==> src/rtl/v_hier_nibble_tx.sv <==
// Purpose: word-to-nibble serializer feeding the leaf avec bus and reassembling returned qvec nibbles.
// Latency: word accepted at E0, nibble k on avec in cycle k+1, out_valid in cycle NIBS+1 (NIBS+2 with parity).
// Backpressure: in_ready only in IDLE; result held in HOLD until out_ready; avec burst cannot be stalled.
// Optional feature: define V_HIER_PARITY_EN to append an XOR parity nibble and latch its return in out_par.
module v_hier_nibble_tx #(
    parameter int NIBS = 4
) (
    input  logic                clk,
    input  logic                reset,
    input  logic [4*NIBS-1:0]   in_data,
    input  logic                in_valid,
    output logic                in_ready,
    output logic [3:0]          avec,
    output logic                avec_valid,
    output logic                avec_last,
    input  logic [3:0]          qvec,
    output logic [4*NIBS-1:0]   out_data,
    output logic [3:0]          out_par,
    output logic                out_valid,
    input  logic                out_ready
);

    localparam int W  = 4 * NIBS;
    localparam int CW = $clog2(NIBS + 1);
`ifdef V_HIER_PARITY_EN
    localparam int LAST = NIBS;
`else
    localparam int LAST = NIBS - 1;
`endif
    localparam logic [CW-1:0] LAST_CNT = CW'(LAST);

    typedef enum logic [1:0] {
        ST_IDLE,
        ST_SHIFT,
        ST_HOLD
    } state_t;

    state_t          r_state;
    logic [W-1:0]    r_shreg;
    logic [CW-1:0]   r_cnt;
    logic [W-1:0]    r_coll;
    logic            r_in_ready;
    logic            r_avec_vld;
    logic            r_avec_last;
    logic            r_out_vld;
    logic [CW-1:0]   w_cnt_inc;

    assign w_cnt_inc = r_cnt + CW'(1);

`ifdef V_HIER_PARITY_EN
    logic [3:0]      r_par;
    logic [3:0]      r_out_par;
    logic [3:0]      w_par_nxt;

    // Running XOR of the data nibbles already sent, including the one on avec now
    assign w_par_nxt = r_par ^ r_shreg[3:0];

    // Parity accumulator and the latched parity-return nibble
    always_ff @(posedge clk or posedge reset) begin
        if (reset) begin
            r_par     <= 4'h0;
            r_out_par <= 4'h0;
        end else if (r_state == ST_IDLE) begin
            if (in_valid) begin
                r_par     <= 4'h0;
                r_out_par <= 4'h0;
            end
        end else if (r_state == ST_SHIFT) begin
            r_par <= w_par_nxt;
            if (r_cnt == CW'(NIBS)) begin
                r_out_par <= qvec;
            end
        end
    end

    assign out_par = r_out_par;
`else
    assign out_par = 4'h0;
`endif

    // Control FSM with registered handshake/strobe outputs, shift register and collect register
    always_ff @(posedge clk or posedge reset) begin
        if (reset) begin
            r_state     <= ST_IDLE;
            r_shreg     <= '0;
            r_cnt       <= '0;
            r_coll      <= '0;
            r_in_ready  <= 1'b1;
            r_avec_vld  <= 1'b0;
            r_avec_last <= 1'b0;
            r_out_vld   <= 1'b0;
        end else begin
            case (r_state)
                ST_IDLE: begin
                    if (in_valid) begin
                        r_shreg     <= in_data;
                        r_cnt       <= '0;
                        r_coll      <= '0;
                        r_in_ready  <= 1'b0;
                        r_avec_vld  <= 1'b1;
                        r_avec_last <= (LAST_CNT == '0);
                        r_state     <= ST_SHIFT;
                    end
                end
                ST_SHIFT: begin
                    for (int i = 0; i < NIBS; i++) begin
                        if (r_cnt == CW'(i)) begin
                            r_coll[4*i +: 4] <= qvec;
                        end
                    end
`ifdef V_HIER_PARITY_EN
                    // After the last data nibble the parity nibble takes its place on avec
                    if (r_cnt == CW'(NIBS - 1)) begin
                        r_shreg <= W'(w_par_nxt);
                    end else begin
                        r_shreg <= r_shreg >> 4;
                    end
`else
                    r_shreg <= r_shreg >> 4;
`endif
                    r_cnt <= w_cnt_inc;
                    if (r_cnt == LAST_CNT) begin
                        r_avec_vld  <= 1'b0;
                        r_avec_last <= 1'b0;
                        r_out_vld   <= 1'b1;
                        r_state     <= ST_HOLD;
                    end else begin
                        r_avec_last <= (w_cnt_inc == LAST_CNT);
                    end
                end
                ST_HOLD: begin
                    if (out_ready) begin
                        r_out_vld  <= 1'b0;
                        r_in_ready <= 1'b1;
                        r_state    <= ST_IDLE;
                    end
                end
                default: begin
                    r_state <= ST_IDLE;
                end
            endcase
        end
    end

    // The shift register drains to zero by the end of a burst, so avec idles at 0
    assign avec       = r_shreg[3:0];
    assign avec_valid = r_avec_vld;
    assign avec_last  = r_avec_last;
    assign in_ready   = r_in_ready;
    assign out_valid  = r_out_vld;
    assign out_data   = r_coll;

endmodule

==> config.mk <==
export PLATFORM = asap7
export DESIGN_NAME = v_hier_nibble_tx
export DESIGN_NICKNAME = d
export VERILOG_FILES = /design/src/rtl/v_hier_nibble_tx.sv
export SDC_FILE = /design/constraint.sdc
export NUM_CORES = 1
export LEC_CHECK = 0
export BUFFER_PORTS_ARGS = -buffer_cell BUFx2_ASAP7_75t_R
export CORE_ASPECT_RATIO = 0.5
export CORE_MARGIN = 1
export CORE_UTILIZATION = 50
export CORNER = TC
export DETAILED_ROUTE_END_ITERATION = 8
export GPL_TIMING_DRIVEN = 0
export PLACE_DENSITY = 0.86
export SLEW_MARGIN = 20
export SYNTH_ARGS = -nofsm -noshare
export SYNTH_HDL_FRONTEND = slang
export SYNTH_SLANG_ARGS = --single-unit
==> constraint.sdc <==
# times in ps, capacitances in fF
create_clock -name clk -period 210 [get_ports clk]
set_input_delay 10.5 -clock clk [delete_from_list [all_inputs] [get_ports clk]]
set_output_delay 10.5 -clock clk [all_outputs]
set_load 1 [all_outputs]
==> run metrics, run 1 <==
fmax=4.42 GHz; crit-path max FO=6; relative slew slack=73.6%; Ys Warns=1; fin crit share=108%; most common cell after layout, fill and taps aside=BUFx2; CTS Buf Count=5; Max Cap Viol=0; crit path DAT=278 ps; nets@finish=378; Die Ht=7.61 µm; Worst-Margin Slew=84.6 ps; die area=101 µm²; Startpoint Class=flop; DIE WIDTH=13.2 µm; Synth Area per Inst=0.147 µm²; gr ovfl total=0; vias in the first global route=2385; Synth Cell Area=31.4 µm²; Clock H-tree levels=2; CP endpoint=out_data[8]; Final Setup Violations=25; commonest cells after routing, fill and taps aside=BUFx2 (95), INVx1 (43), DFFASRHQNx1 (41), TIEHIx1 (41), AND3x1 (19); Cell variety after synth=26; Critical Path End Type=flop; IR drop worst, VDD=20.6 mV; clk_skew=3.45 ps; register bit total from synthesis=41; Fillers=283; Area growth syn-to-layout=35.3%; largest net degree at the start of global routing=25; number of diodes=0; TritonCTS clock tree=done; dpl ws=-17.0 ps; Leakage=30.6 nW; total power=0.00132 W; Clock Sinks=41; clk buf depth=2; final hold slack=1.79 ps; CP startpoint=r_state[0]; Worst R2R Setup Slack=-16 ps; status=complete, but fails checks; Synth Flop Type=DFFASRHQNx1; failing checks=setup timing; Buffers on Ports=47; DRT Pass-1 Iters=4; I/O pin count=52; post-route ant nets=0; GRT Overall Usage=8.21%; final hold vios=0; Seq/Total Area, Yosys=49.4%; area of the core=60.4 µm²; Setup WS post-layout=-16.0 ps; DRT iter0 DRCs=84; Crit Path Category=reg -> reg; via count=2586; Reg2Reg Depth=5; synth top area cells=DFFASRHQNx1 (49%), INVx1 (6.1%), AND3x1 (5.3%); Synth area leader=DFFASRHQNx1; DR vias/cell=6.55; unrepaired setup endpoints after global routing=true; class of the worst hold path=in -> reg; Clk Latency, worst-skew pair=57 ps; DP Wirelength=472 µm; final core utilization=70.5%; Slew Viols, Final=0; Async S/R FF share, synth=100%; proportion of layout cells with a drive suffix above 1=41.1%; Placer Congestion=0.545; top cell type's share of synthesized area=49.4%; initial core utilization=52.1%; min Tclk post-route=226 ps; CP required=262 ps; Syn Inst Count=214; first-pass GRT wire length=1060 µm; wirelength, routed=680 µm; FP Rows=20; root buffer cell=BUFx4; Reg-to-Reg Start=r_state[0]; pwr dens=31000 nW/µm²; FF-to-FF End=out_data[8]; # DRC=0; CTS clk-pin slew, worst paths=24 ps; WL per Instance=1.72 µm; hold path depth=3
==> logic make-up after synthesis <==
family / Yosys count / share of synthesized area [%]
buffers and inverters: 67 / 14.5
AO/OA/AOI/OAI: 56 / 21.7
AND/OR/NAND/NOR: 48 / 14.1
flip-flops: 41 / 49.4
other: 2 / 0.278
==> cells in the mapped netlist, types with 2 or more instances <==
| master | count |
|---|---|
| INVx1 | 44 |
| DFFASRHQNx1 | 41 |
| AND3x1 | 19 |
| BUFx2 | 15 |
| AOI21x1 | 14 |
| OR3x1 | 13 |
| OA211x2 | 12 |
| AO221x1 | 9 |
| AO32x1 | 9 |
| AO21x1 | 5 |
| AO221x2 | 4 |
| BUFx12f | 4 |
| NOR2x1 | 4 |
| AND2x2 | 3 |
| NAND2x1 | 3 |
| OR4x1 | 3 |
| BUFx6f | 2 |
| NAND2x2 | 2 |
==> metrics by stage <==
step,instances,cell area (µm²),TNS (ps)
3_3_place_gp,344,37.9,-248
6_report,395,42.5,-288
2_1_floorplan,257,33.3,-50.4
5_1_grt,395,42.5,-368
3_5_place_dp,345,38.2,-343
4_1_cts,394,42.4,-279
==> state kept, by name, indices dropped and copies added (netlist names) <==
| name | flops |
|---|---|
| avec_valid | 1 |
| out_data | 16 |
| r_shreg | 16 |
| in_ready | 1 |
| r_cnt | 3 |
| r_state | 2 |
| out_valid | 1 |
| avec_last | 1 |
==> metal layers <==
layer | vias up | part of all wire (%) | wire length, µm | track usage [%]
M1 | 958 | - | - | -
M5 | 0 | 5.0 | 34 | 2.95
M7 | - | 0 | 0 | 0
M2 | 1386 | 34 | 232 | 16.8
M6 | 0 | 0 | 0 | 0
M4 | 43 | 9.4 | 64 | 2.39
M3 | 199 | 51 | 349 | 18.0
==> worst max-delay path, cell delays in order, from the launching register on <==
cell,delay [ps]
DFFASRHQNx1,74
BUFx6f,30
OR4x1,42
BUFx6f,23
AND3x1,16
AO221x2,35
==> report_power, final <==
part | leakage [nW] | switching [W] | internal [W]
clock network | 1.28 | 0.0000755 | 0.0000875
registers | 6.78 | 0.0000564 | 0.000360
logic | 22.6 | 0.000346 | 0.000393
==> timing repair <==
action                                  CTS  global route
gates resized for setup                   2             3
pin swaps                                 7             5
cloned                                    0             0
hold buffers                             34             1
setup buffers                             7             0
hold endpoints to repair                 52             1
endpoints found under the setup margin   31            31
==> area by class of cell <==
| class | count | area [µm²] | share of cell area, % |
|---|---|---|---|
| plain buffers | 21 | 2.45 | 5.76 |
| clock buffers | 8 | 0.991 | 2.33 |
| inverters | 46 | 2.14 | 5.04 |
| multi-input cells | 104 | 11.4 | 26.7 |
| flip-flops and latches | 41 | 15.5 | 36.5 |
| well taps | 40 | 1.17 | 2.74 |
| tie cells | 45 | 1.97 | 4.63 |
| repair buffers | 90 | 6.91 | 16.2 |
==> worst min path at each step <==
stage,from,to,slack [ps]
floorplan,out_ready,r_state[1],20
global placement,in_data[14],r_shreg[14],38
detailed placement,reset,r_shreg[5],33
CTS,qvec[2],out_data[10],0.2
global route,qvec[1],out_data[9],0.2
finish,qvec[0],out_data[8],2
(Power assumes the default switching activity.)
==> inputs of run 2 (changes only) <==
- ABC_AREA: not set -> 1
- CTS_BUF_LIST: not set -> BUFx4_ASAP7_75t_R BUFx8_ASAP7_75t_R BUFx16f_ASAP7_75t_R
- PLACE_DENSITY: 0.86 -> 0.85
==> run 2 against run 1 <==
Effect of this change: the flow still finishes with violations (setup timing); clock-buffer cell count decreased by 3; utilization fell by 0.60 points; total power grew 14%; maximum frequency rose by 0.84%; clock skew decreased by 0.24 ps; register-to-register slack improved by 2 ps; non-clock buffer count increased by 11; combinational power is 29% higher; final cell count grew 9.1%; critical endpoint is now out_data[12]; largest power group unchanged; highest routed layer unchanged.
==> run metrics, run 2 <==
Final Setup Violations=37 (+48%); status=complete, but fails checks; Post-synth top cells=DFFASRHQNx1 (41), NAND2x1 (41), INVx1 (34); post-route ant nets=0 (unchanged); commonest cells after routing, fill and taps aside=BUFx2 (96), NAND2x1 (41), DFFASRHQNx1 (41), TIEHIx1 (41), INVx1 (32); nets@finish=412 (+9.0%); vias in the first global route=2537 (+6.4%); via count=2630 (+1.7%); Cell variety after synth=24 (-7.7%); first-pass GRT wire length=1170 µm (+9.7%); area of the core=65.2 µm² (+8.0%); IR drop worst, VDD=10.8 mV (-48%); Die Ht=7.78 µm (+2.3%); number of diodes=0 (unchanged); Placed Area=40.4 µm² (+5.8%); clk buf depth=2 (unchanged); pwr dens=32900 nW/µm² (+6.0%); Syn Inst Count=237 (+11%); min Tclk post-route=224 ps (-1.88 ps); Placer Congestion=0.553 (+1.3%); proportion of layout cells with a drive suffix above 1=39.8% (-1.3 points); Startpoint Class=flop; failing checks=setup timing; Reg2Reg Depth=7 (+2); Reg-to-Reg Start=r_state[0]; die area=106 µm² (+5.0%); FF-to-FF End=out_data[12]; crit path cell chain=BUFx6f -> INVx8 -> OAI21x1 -> BUFx6f -> AOI21x1 -> NAND2x1 -> NAND2x1; Max Cap Viol=0 (unchanged); hold path depth=4 (+1); CTS Buf Count=5 (unchanged); Clk pwr share=8.6% (-3.8 points); DRT Pass-1 Iters=2 (-2); Leakage=31.7 nW (+3.4%); final hold vios=0 (unchanged); unrepaired setup endpoints after global routing=true; Bufs and invs on worst path=3 (+1); root buffer cell=BUFx4; CTS clk-pin slew, worst paths=24 ps (about the same); class of the worst hold path=in -> reg; FP Rows=21 (+5.0%); synth top area cells=DFFASRHQNx1 (47%), NAND2x1 (11%), OAI21x1 (8.4%); DR vias/cell=6.10 (-6.8%); Synth Cell Area=33.4 µm² (+6.3%); Slew Viols, Final=0 (unchanged); Synth Flop Type=DFFASRHQNx1; hold path start=in_data[13]; DRT iter0 DRCs=62 (-26%); CP required=250 ps (-12 ps); sequential power share=27.7% (-3.9 points); fmax=4.46 GHz (+0.84%); final hold slack=4.18 ps (+2.39 ps); crit path DAT=264 ps (-13 ps); Buffers on Ports=47 (unchanged); Clock H-tree levels=2 (unchanged); crit-path max FO=5 (-1); DIE WIDTH=13.6 µm (+2.6%); fin crit share=107% (-0.90 points); GRT Overall Usage=8.74% (+0.53 points); register bit total from synthesis=41 (unchanged); Worst R2R Setup Slack=-14 ps (+2 ps); Worst-Margin Slew=105 ps (+20.9 ps); crit-path leading delay family=flip-flops; most common cell after layout, fill and taps aside=BUFx2; wirelength, routed=725 µm (+6.6%); DP Wirelength=497 µm (+5.5%); Synth area leader=DFFASRHQNx1; combinational share of power=63.7% (+7.7 points); Synth Area per Inst=0.141 µm² (-4.0%); post-route cell area=45.6 µm² (+7.1%); Crit Path Category=reg -> reg; Clock Sinks=41 (unchanged); Async S/R FF share, synth=100% (unchanged); sw frac=45.1% (+8.9 points); clk_skew=3.20 ps (-0.241 ps); Area growth syn-to-layout=36.3%; Setup WS post-layout=-14.1 ps (+1.88 ps); relative slew slack=67.0% (-6.5 points); delay of the slowest critical-path stage=66 ps (-9 ps); top cell type's share of synthesized area=46.5% (-2.9 points); Critical Path End Type=flop; Ys Warns=1 (unchanged); WL per Instance=1.68 µm (-2.3%); TritonCTS clock tree=done; switching power=0.000676 W (+41%); Clk Latency, worst-skew pair=57 ps (about the same); initial core utilization=51.2% (-0.84 points); CP max stage cell=DFFASRHQNx1; largest net degree at the start of global routing=23 (-8.0%); # DRC=0 (unchanged); Internal Power=0.000822 W (-2.2%); I/O pin count=52 (unchanged); worst hold endpoint=r_shreg[13]; Fillers=320 (+13%); Seq/Total Area, Yosys=46.5% (-2.9 points); gr ovfl total=0 (unchanged)
run 2: area by class of cell:
type / instances / area, µm² / area share [%]
Buffer: 21 / 2.11 / 4.64
Clock buffer: 5 / 0.510 / 1.12
Clock inverter: 3 / 0.204 / 0.448
Inverter: 36 / 1.74 / 3.81
Multi-Input combinational cell: 137 / 14.4 / 31.6
Sequential cell: 41 / 15.5 / 34.1
Tap cell: 42 / 1.22 / 2.69
Tie cell: 45 / 1.97 / 4.32
Timing Repair Buffer: 101 / 7.89 / 17.3
run 2: worst max-delay path by stage:
stage | slack, ps | cells after the start | endpoint | start
6_report | -14 | 7 | out_data[12] | r_state[0]
3_5_place_dp | -20 | 7 | out_data[12] | r_state[0]
5_1_grt | -18 | 7 | out_data[12] | r_state[0]
4_1_cts | -10 | 7 | out_data[13] | r_state[0]
2_1_floorplan | -3 | 7 | out_data[12] | r_state[0]
3_3_place_gp | -17 | 7 | out_data[12] | r_state[0]
run 2: cell families after synthesis:
kind of cell | Yosys count | synth area share, %
simple gates | 76 | 22.0
compound gates | 60 | 20.2
buf+inv | 57 | 10.6
flops | 41 | 46.5
other cells | 2 | 0.262
xor+xnor | 1 | 0.480
run 2: tightest hold or removal path, cell delays in order:
cell and delay [ps]:
BUFx2 15, BUFx2 17, BUFx2 17, AO22x1 18
run 2: routing by layer:
metal / vias to the layer above / global-route usage, % / wire length [µm]
M7: - / 0 / 0
M2: 1424 / 18.2 / 241
M4: 36 / 3.29 / 85
M1: 990 / - / -
M6: 0 / 0 / 0
M5: 0 / 2.35 / 31
M3: 180 / 18.8 / 367
run 2: through the flow:
step	instances	total power (W)	setup slack, ps	utilization [%]	TNS, ps
floorplan	280	0.00111	-2.59	-	-27.0
global placement	369	0.00124	-17.2	61.5	-395
detailed placement	370	0.00126	-20.3	61.9	-523
CTS	428	0.00146	-10.0	69.2	-153
global route	431	0.00155	-17.7	69.9	-426
finish	431	0.00150	-14.1	69.9	-318
run 2: power groups by stage:
stage	clock [W]	sequential, W	combinational [W]
after floorplan	0	0.000413	0.000697
after global placement	0	0.000418	0.000821
after detailed placement	0	0.000420	0.000839
after CTS	0.000128	0.000415	0.000921
after global routing	0.000135	0.000421	0.000991
final	0.000128	0.000416	0.000954
run 2: repair_timing:
action,in CTS,in global routing
setup buffers,10,1
endpoints found under the hold margin,55,0
pin swaps,14,8
hold buffers,40,0
resized for setup,11,7
endpoints found under the setup margin,36,38
gates cloned,0,2
==> inputs of run 3 (changes only) <==
- CORE_UTILIZATION: 50 -> 45
- CTS_CLUSTER_SIZE: not set -> 28
- PLACE_DENSITY: 0.85 -> 0.79
- SKIP_LAST_GASP: not set -> 1
==> run 3 against run 2 <==
Effect of this change: the flow still finishes with violations (setup timing); sequential share of layout area fell by 0.054 points; register-to-register slack improved by 5 ps; utilization decreased by 6.6 points; cell area rose by 0.16%; die area rose by 8.8%; worst setup slack better by 4.6 ps; highest routed layer unchanged; critical endpoint is now avec_valid; largest power group unchanged.
==> run metrics, run 3 (same netlist as run 2, synthesis figures left out) <==
Worst-Margin Slew=85.9 ps (-19.6 ps); DR vias/cell=5.87 (-3.8%); Crit Path Category=reg -> reg; I/O pin count=52 (unchanged); commonest cells after routing, fill and taps aside=BUFx2 (95), NAND2x1 (41), DFFASRHQNx1 (41), TIEHIx1 (41), INVx1 (32); DRT Pass-1 Iters=3 (+1); failing checks=setup timing; Placed Area=40.5 µm² (+0.36%); unrepaired setup endpoints after global routing=true; Clk Latency, worst-skew pair=56 ps (about the same); post-route cell area=45.6 µm² (+0.16%); TritonCTS clock tree=done; final hold vios=0 (unchanged); wirelength, routed=671 µm (-7.4%); first-pass GRT wire length=1130 µm (-3.0%); clk_skew=2.92 ps (-0.285 ps); Critical Path End Type=flop; pwr dens=32700 nW/µm² (-0.56%); Placer Congestion=0.519 (-6.1%); Clock H-tree levels=2 (unchanged); die area=115 µm² (+8.8%); Max Cap Viol=0 (unchanged); Slew Viols, Final=0 (unchanged); clk buf depth=2 (unchanged); Startpoint Class=flop; crit path DAT=258 ps (-7 ps); DP Wirelength=487 µm (-2.0%); GRT Overall Usage=7.62% (-1.1 points); vias in the first global route=2549 (+0.47%); crit path cell chain=BUFx6f -> INVx6 -> OAI21x1 -> BUFx6f -> AOI21x1 -> BUFx3 -> OAI21x1; crit-path max FO=6 (+1); WL per Instance=1.56 µm (-7.2%); CTS clk-pin slew, worst paths=24 ps (about the same); area of the core=72.2 µm² (+11%); Area growth syn-to-layout=36.6%; # DRC=0 (unchanged); largest net degree at the start of global routing=16 (-30%); Die Ht=8.09 µm (+4.0%); Leakage=31.9 nW (+0.70%); FP Rows=22 (+4.8%); DIE WIDTH=14.2 µm (+4.6%); CP max stage cell=DFFASRHQNx1; class of the worst hold path=in -> reg; status=complete, but fails checks; most common cell after layout, fill and taps aside=BUFx2; delay of the slowest critical-path stage=62 ps (-4 ps); proportion of layout cells with a drive suffix above 1=38.9% (-0.99 points); final hold slack=3.81 ps (-0.378 ps); fin crit share=105% (-2.2 points); via count=2524 (-4.0%); Clock Sinks=41 (unchanged); DRT iter0 DRCs=33 (-47%); Final Setup Violations=35 (-5.4%); initial core utilization=46.3% (-4.9 points); fmax=4.55 GHz (+2.1%); Bufs and invs on worst path=4 (+1); number of diodes=0 (unchanged); root buffer cell=BUFx4; dpl ws=-19.5 ps (+0.824 ps); CTS Buf Count=5 (unchanged); CP required=248 ps (-2 ps); gr ovfl total=0 (unchanged); nets@finish=409 (-0.73%); min Tclk post-route=220 ps (-4.56 ps); Buffers on Ports=47 (unchanged); Setup WS post-layout=-9.58 ps (+4.56 ps); relative slew slack=73.2% (+6.1 points); post-route ant nets=0 (unchanged); IR drop worst, VDD=11.0 mV (+2.2%); crit-path leading delay family=buffers and inverters
[run 3: cell types whose count changed in the layout (fill, tap and decap cells not counted)]
cell	change
INVx8	-1
AND3x2	-2
BUFx8	+1
BUFx4	+1
INVx2	-2
AND3x1	+2
INVx6	+1
BUFx2	-1
INVx3	+1
BUFx10	+1
BUFx6f	+1
BUFx3	-4
INVx4	-1
[run 3: timing repair]
item	in CTS	in global routing
setup buffers	10	0
pin swaps	12	6
hold endpoints to repair	35	4
gates resized for setup	10	3
hold buffers	38	1
endpoints found under the setup margin	37	36
[run 3: routing by layer]
| metal | vias up | track usage (%) | wire (µm) |
|---|---|---|---|
| M1 | 984 | - | - |
| M3 | 138 | 15.7 | 333 |
| M2 | 1362 | 16.4 | 243 |
| M7 | - | 0 | 0 |
| M4 | 40 | 2.18 | 58 |
| M5 | 0 | 3.02 | 34 |
| M6 | 0 | 0 | 0 |
[run 3: power breakdown]
part           leakage [nW]  internal (W)  switching [W]
clock                  1.03     0.0000694      0.0000760
combinational          24.0      0.000406       0.000527
sequential             6.90      0.000362      0.0000517
total                  31.9      0.000838       0.000654
[run 3: area by class of cell]
type / count / area [µm²]
Fill cell: 374 / 26.5
Sequential cell: 41 / 15.5
Multi-Input combinational cell: 137 / 14.3
Timing Repair Buffer: 98 / 7.61
Buffer: 21 / 2.32
Tie cell: 45 / 1.97
Inverter: 36 / 1.71
Tap cell: 44 / 1.28
Clock buffer: 7 / 0.787
Clock inverter: 1 / 0.0729
[run 3: tightest hold or removal path, stage by stage]
cell and delay, ps:
BUFx2 15, AND3x1 25, NAND2x1 17, NAND2x1 8
[run 3: final timing paths]
kind / slack, ps / depth (start not counted) / from / to
worst max-delay path: -10 / 7 / r_state[0] / avec_valid
worst min-delay path: 4 / 4 / qvec[3] / out_data[7]
worst max register to register: -10 / 7 / r_state[0] / avec_valid
worst min register to register: 56 / 1 / avec_valid / avec_valid
max in group asynchronous: 169 / 5 / reset / out_data[1]
min in group asynchronous: 6 / 5 / reset / avec_last
[run 3: through the flow]
stage,setup TNS (ps),std cells,power (W),utilization (%)
final,-163,430,0.00149,63.2
after global routing,-340,430,0.00155,63.2
after CTS,-81.5,429,0.00148,62.9
after detailed placement,-471,373,0.00126,56.2
after global placement,-418,371,0.00124,55.7
after floorplan,-27.0,280,0.00111,-
